$ cat config.mk
export PLATFORM = ihp-sg13g2
export DESIGN_NAME = writeback_unit
export DESIGN_NICKNAME = d
export VERILOG_FILES = /design/src/rtl/pcore_types_pkg.sv /design/src/rtl/writeback_unit_load_formatter.sv /design/src/rtl/writeback_unit.sv
export SDC_FILE = /design/constraint.sdc
export NUM_CORES = 1
export LEC_CHECK = 0
export BUFFER_PORTS_ARGS = -buffer_cell sg13g2_buf_2
export CAP_MARGIN = 15
export CORE_ASPECT_RATIO = 1.1
export CORE_MARGIN = 20
export CORE_UTILIZATION = 55
export DETAILED_ROUTE_END_ITERATION = 10
export PLACE_DENSITY = 0.88
export SLEW_MARGIN = 10
export SYNTH_ARGS = -nofsm -noshare
export SYNTH_HDL_FRONTEND = slang
export SYNTH_SLANG_ARGS = --single-unit
$ cat constraint.sdc
create_clock -name clk -period 1.95 [get_ports clk]
set_clock_uncertainty 0.1 [all_clocks]
set_input_delay 0.0975 -clock clk [delete_from_list [all_inputs] [get_ports clk]]
set_output_delay 0.0975 -clock clk [all_outputs]
set_load 0.01 [all_outputs]
$ cat src/rtl/pcore_types_pkg.sv
// Shared pipeline types: writeback result select, load formats and writeback FSM states.
package pcore_types_pkg;

  localparam int XLEN      = 32;
  localparam int RF_AWIDTH = 5;

  typedef enum logic [1:0] {
    WB_ALU  = 2'd0,
    WB_PC4  = 2'd1,
    WB_CSR  = 2'd2,
    WB_LOAD = 2'd3
  } wb_sel_e;

  typedef enum logic [2:0] {
    LD_B  = 3'd0,
    LD_H  = 3'd1,
    LD_W  = 3'd2,
    LD_BU = 3'd4,
    LD_HU = 3'd5
  } ld_ops_e;

  typedef enum logic {
    WB_IDLE    = 1'b0,
    WB_LD_WAIT = 1'b1
  } wb_state_e;

endpackage

$ cat src/rtl/writeback_unit_load_formatter.sv
// Combinational load formatter: picks the addressed byte/half of the aligned word
// and sign- or zero-extends it to XLEN.
module load_formatter
  import pcore_types_pkg::*;
#(
  parameter int XLEN = pcore_types_pkg::XLEN
) (
  input  logic [2:0]      ld_ops,
  input  logic [1:0]      offset,
  input  logic [XLEN-1:0] raw_data,
  output logic [XLEN-1:0] ld_data
);

  logic [7:0]  byte_sel;
  logic [15:0] half_sel;

  // Halfword offset bit 0 is ignored: the LSU only issues aligned halves.
  always_comb begin
    byte_sel = raw_data[{offset, 3'b000} +: 8];
    half_sel = raw_data[{offset[1], 4'b0000} +: 16];
    case (ld_ops)
      LD_B:    ld_data = {{(XLEN-8){byte_sel[7]}}, byte_sel};
      LD_BU:   ld_data = {{(XLEN-8){1'b0}}, byte_sel};
      LD_H:    ld_data = {{(XLEN-16){half_sel[15]}}, half_sel};
      LD_HU:   ld_data = {{(XLEN-16){1'b0}}, half_sel};
      default: ld_data = raw_data;
    endcase
  end

endmodule

$ cat src/rtl/writeback_unit.sv
// Writeback stage: owns the single register-file write port, selects the result source,
// waits for multi-cycle load data and stalls execute while a load is outstanding.
module writeback_unit
  import pcore_types_pkg::*;
#(
  parameter int XLEN      = pcore_types_pkg::XLEN,
  parameter int RF_AWIDTH = pcore_types_pkg::RF_AWIDTH
) (
  input  logic                 clk,
  input  logic                 rst_n,
  input  logic                 exe2wb_valid_i,
  input  logic                 exe2wb_rd_wr_req_i,
  input  logic [RF_AWIDTH-1:0] exe2wb_rd_addr_i,
  input  logic [1:0]           exe2wb_wb_sel_i,
  input  logic [XLEN-1:0]      exe2wb_alu_result_i,
  input  logic [XLEN-1:0]      exe2wb_pc_i,
  input  logic [XLEN-1:0]      exe2wb_csr_rdata_i,
  input  logic [2:0]           exe2wb_ld_ops_i,
  input  logic                 exe2wb_flush_i,
  input  logic                 lsu2wb_ld_valid_i,
  input  logic [XLEN-1:0]      lsu2wb_ld_data_i,
  output logic                 wb2exe_stall_o,
  output logic                 wb2idu_wr_req_o,
  output logic [RF_AWIDTH-1:0] wb2idu_rd_addr_o,
  output logic [XLEN-1:0]      wb2idu_rd_data_o,
  output wb_state_e            dbg_state_o
);

  // Handshake: execute presents an instruction with exe2wb_valid_i; it is taken on any
  // rising edge where valid is high and stall is low, otherwise execute holds it unchanged.

  wb_state_e state_q, state_d;

  logic                 accept;
  logic                 is_load;
  logic                 ld_done;
  logic                 wr_en_new;
  logic [XLEN-1:0]      result_sel;
  logic [XLEN-1:0]      ld_fmt_data;

  logic                 cap_wr_req_q;
  logic [RF_AWIDTH-1:0] cap_rd_addr_q;
  logic [2:0]           cap_ld_ops_q;
  logic [1:0]           cap_off_q;

  logic                 wr_req_q;
  logic [RF_AWIDTH-1:0] rd_addr_q;
  logic [XLEN-1:0]      rd_data_q;

  assign wb2exe_stall_o = (state_q == WB_LD_WAIT);
  assign accept         = exe2wb_valid_i & ~wb2exe_stall_o;
  assign is_load        = (exe2wb_wb_sel_i == WB_LOAD);
  // Flush beats a coincident load response.
  assign ld_done        = (state_q == WB_LD_WAIT) & lsu2wb_ld_valid_i & ~exe2wb_flush_i;
  assign wr_en_new      = exe2wb_rd_wr_req_i & (exe2wb_rd_addr_i != '0);

  always_comb begin
    result_sel = exe2wb_alu_result_i;
    case (exe2wb_wb_sel_i)
      WB_PC4:  result_sel = exe2wb_pc_i + XLEN'(4);
      WB_CSR:  result_sel = exe2wb_csr_rdata_i;
      default: result_sel = exe2wb_alu_result_i;
    endcase
  end

  load_formatter #(.XLEN(XLEN)) u_load_formatter (
    .ld_ops   (cap_ld_ops_q),
    .offset   (cap_off_q),
    .raw_data (lsu2wb_ld_data_i),
    .ld_data  (ld_fmt_data)
  );

  always_comb begin
    state_d = state_q;
    case (state_q)
      WB_IDLE: begin
        if (accept && is_load) state_d = WB_LD_WAIT;
      end
      WB_LD_WAIT: begin
        if (exe2wb_flush_i || lsu2wb_ld_valid_i) state_d = WB_IDLE;
      end
      default: state_d = WB_IDLE;
    endcase
  end

  always_ff @(posedge clk) begin
    if (!rst_n) begin
      state_q <= WB_IDLE;
    end else begin
      state_q <= state_d;
    end
  end

  always_ff @(posedge clk) begin
    if (!rst_n) begin
      cap_wr_req_q  <= 1'b0;
      cap_rd_addr_q <= '0;
      cap_ld_ops_q  <= 3'd0;
      cap_off_q     <= 2'd0;
    end else if (accept && is_load) begin
      cap_wr_req_q  <= wr_en_new;
      cap_rd_addr_q <= exe2wb_rd_addr_i;
      cap_ld_ops_q  <= exe2wb_ld_ops_i;
      cap_off_q     <= exe2wb_alu_result_i[1:0];
    end
  end

  // Address and data follow every completed instruction; only the enable is gated by x0.
  always_ff @(posedge clk) begin
    if (!rst_n) begin
      wr_req_q  <= 1'b0;
      rd_addr_q <= '0;
      rd_data_q <= '0;
    end else begin
      wr_req_q <= 1'b0;
      if (ld_done) begin
        wr_req_q  <= cap_wr_req_q;
        rd_addr_q <= cap_rd_addr_q;
        rd_data_q <= ld_fmt_data;
      end else if (accept && !is_load) begin
        wr_req_q  <= wr_en_new;
        rd_addr_q <= exe2wb_rd_addr_i;
        rd_data_q <= result_sel;
      end
    end
  end

  assign wb2idu_wr_req_o  = wr_req_q;
  assign wb2idu_rd_addr_o = rd_addr_q;
  assign wb2idu_rd_data_o = rd_data_q;
  assign dbg_state_o      = state_q;

endmodule

==> impl_metrics.tcl <==
set metrics [dict create \
    drc 0 \
    clk_latency_ns 0.24 \
    setup_viol 0 \
    cts_tree "built" \
    crit_arrival_ns 1.85 \
    maxCapViolations 0 \
    grt_max_degree 9 \
    synth_area_leaders "dfrbpq_1, a221oi_1, nand2_1" \
    start_util_pct 56.9 \
    wl_mm 23.8 \
    slowest_stage "dlygate4sd3_1" \
    startpoint_type "register" \
    rows 31 \
    stdcell_area_sq_um 9770 \
    min_path_type "primary input to register" \
    io_buffers 183 \
    grt_overflow 0 \
    synth_top_area_share_pct 33.6 \
    leakage_nw 253 \
    drtAntennaViolNets 0 \
    fillers 573 \
    fmax_ghz 0.549 \
    dr.pass1.iters 5 \
    clock_path_buffers 2 \
    syn_avg_cell_area_sq_um 13.9 \
    grt_pass1_vias 4886 \
    drv_slew 0 \
    dp_hpwl_mm 20.1 \
    synth_seq_cells 50 \
    ys_seq_area_share_pct 33.6 \
    r2r_start "dbg_state_o" \
    path_buf_inv 3 \
    track_usage_pct 13.1 \
    setup_tns_ns 0 \
    drt_iter0_markers 442 \
    crit_required_ns 1.98 \
    path_cells "nor2b_1 -> buf_1 -> nand2_1 -> nand2_1 -> buf_1 -> o21ai_1 -> a221oi_1 -> dlygate4sd3_1" \
    die_w_microns 150 \
    synth_warnings 1 \
    r2r_end "wb2idu_rd_data_o[11]" \
    crit_type "register to register" \
    crit_path_start "dbg_state_o" \
    post_drt_via_cell_ratio 6.40 \
    cp_max_fo 8 \
    synth.largest_area_cell "dfrbpq_1" \
    place_area_sq_um 9310 \
    seq_area_sq_um 2450 \
    synth_common_cells "nand2_1, dfrbpq_1, o21ai_1, a221oi_1, a21oi_1" \
    r2r_slack_ns 0.13 \
    crit_cells 8 \
    pwr_density_cell_nw_per_um2 249 \
    finalCritPeriodShare_pct 93.5 \
    slew-limit-headroom_pct 81.9 \
    netlist_instances 526 \
    ys.flop_type "dfrbpq_1" \
    whs_path_depth 4 \
    yosysUniqueCellTypes 34 \
    cts_num_sinks 50 \
    cts_inserted_buffers 9 \
    r2r_cells 8 \
    hold_viol_final 0 \
    path_clk_slew_ns 0.05 \
    clockRootBuffer "buf_4" \
    ctsResizeCount 0 \
    multi_input_area_sq_um 4380 \
    finalCriticalPeriod_ns 1.82 \
    layout-drive-gt1-share_pct 25.9 \
    taps 0 \
    nNetsFinal 938 \
    wl_per_cell_microns 29.8 \
    slowest_delay_ns 0.39 \
    grt_antenna_before_repair 0 \
    floorplan.die_area_sq_um 24100 \
    chipHeight_microns 161 \
    status "finished clean" \
    cts_max_level 3 \
    synth.most_common_cell "nand2_1" \
    critical-path-top-delay-family "buffers and inverters" \
    irDropWorstVdd_v 0.00520 \
    vias 5110 \
    tightestPinTransition_ns 0.454 \
    crit_end "wb2idu_rd_data_o[11]" \
    grt_pass1_wl_mm 34.8 \
    io_pins 184 \
    syn-cell-area_sq_um 7290 \
    drv_fanout 0 \
    coreArea_sq_um 12800 \
    critPathCaptureType "register" \
    rsz0062_at_grt "false" \
    area_growth_pct 34.0 \
    place.gp.congestion 0.594 \
    antenna_cells 0 \
]
cells in the final DEF, fill, tap and decap left out, drive strengths merged:
cell	instances
buf	243
nand2	72
dfrbpq	50
tiehi	50
o21ai	46
a221oi	43
a21oi	36
a22oi	30
nor2	26
inv	24
mux2	22
xnor2	20
nand3	17
dlygate4sd3	17
nor2b	16
or2	14
a21o	13
and2	11
nand4	11
nor3	11
nand2b	9
xor2	7
and4	3
nor4	3
nand3b	2
and3	1
or4	1
metrics by stage:
step                      hold slack, ns  util (%)  power (mW)  worst slack [ns]  std cells
after detailed placement           0.186      72.6        1.99             0.345        764
after CTS                        0.00804      76.1        2.42            0.0828        796
final                             0.0194      76.2        2.43             0.127        798
after global placement             0.174      72.6        1.97             0.413        764
after global routing              0.0114      76.2        2.51            0.0269        798
after floorplan                    0.103         -        1.74             0.759        575
report_power, final:
part	total, mW	internal [mW]	switching [mW]
Sequential	1.49	1.46	0.0263
Combinational	0.518	0.240	0.278
Clock	0.427	0.180	0.247
Total	2.43	1.88	0.551
per-layer routing:
layer   vias to the layer above  share of wire [%]  routed length, microns  global-route usage [%]
Metal1                     2442                  -                       -                       -
Metal2                     2343                 48                   11400                    32.8
Metal3                      323                 44                   10400                    20.1
Metal4                        2                8.1                    1930                   0.605
Metal5                        -              0.013                       3                       0
cell families (layout without fill, tap and decap cells):
family,after synthesis,after routing,synth area share [%]
DFF,50,50,33.6
buffers and inverters,61,284,6.22
xor gates and xnor gates,27,27,5.37
AOI/OAI and AO/OA,168,168,25.5
muxes,22,22,5.47
and+or+nand+nor,197,197,23.8
other,1,50,0.0995
how the worst min path moves through the flow:
stage	startpoint	end	slack, ns
6_report	lsu2wb_ld_valid_i	dbg_state_o	0.02
3_5_place_dp	exe2wb_ld_ops_i[2]	cap_ld_ops_q[2]	0.19
2_1_floorplan	exe2wb_rd_addr_i[0]	cap_rd_addr_q[0]	0.10
4_1_cts	exe2wb_rd_wr_req_i	wb2idu_wr_req_o	0.008
5_1_grt	exe2wb_flush_i	dbg_state_o	0.01
3_3_place_gp	wb2idu_rd_data_o[6]	wb2idu_rd_data_o[6]	0.17
worst min-delay path, delay by kind of cell:
family          cells  cell delay, ns
buf+inv             2            0.10
compound gates      1            0.08
simple gates        1            0.04
sequential cells by signal, summed over array words and instances, names as in the netlist:
register,cells
wb2idu_rd_data_o,32
cap_off_q,2
cap_ld_ops_q,3
cap_rd_addr_q,5
cap_wr_req_q,1
wb2idu_wr_req_o,1
wb2idu_rd_addr_o,5
dbg_state_o,1
layout make-up:
type,instances,area share (%)
Multi-Input combinational cell,414,44.9
Sequential cell,50,25.1
Timing Repair Buffer,251,23.7
Tie cell,50,3.71
Clock buffer,9,1.34
Inverter,18,1.02
Clock inverter,6,0.334
what timing repair did:
| item | CTS | global route |
|---|---|---|
| setup buffers | 0 | 2 |
| endpoints found under the setup margin | 0 | 1 |
| hold buffers | 17 | 0 |
| endpoints found under the hold margin | 21 | 0 |
Power figures use the tool's default switching activity.
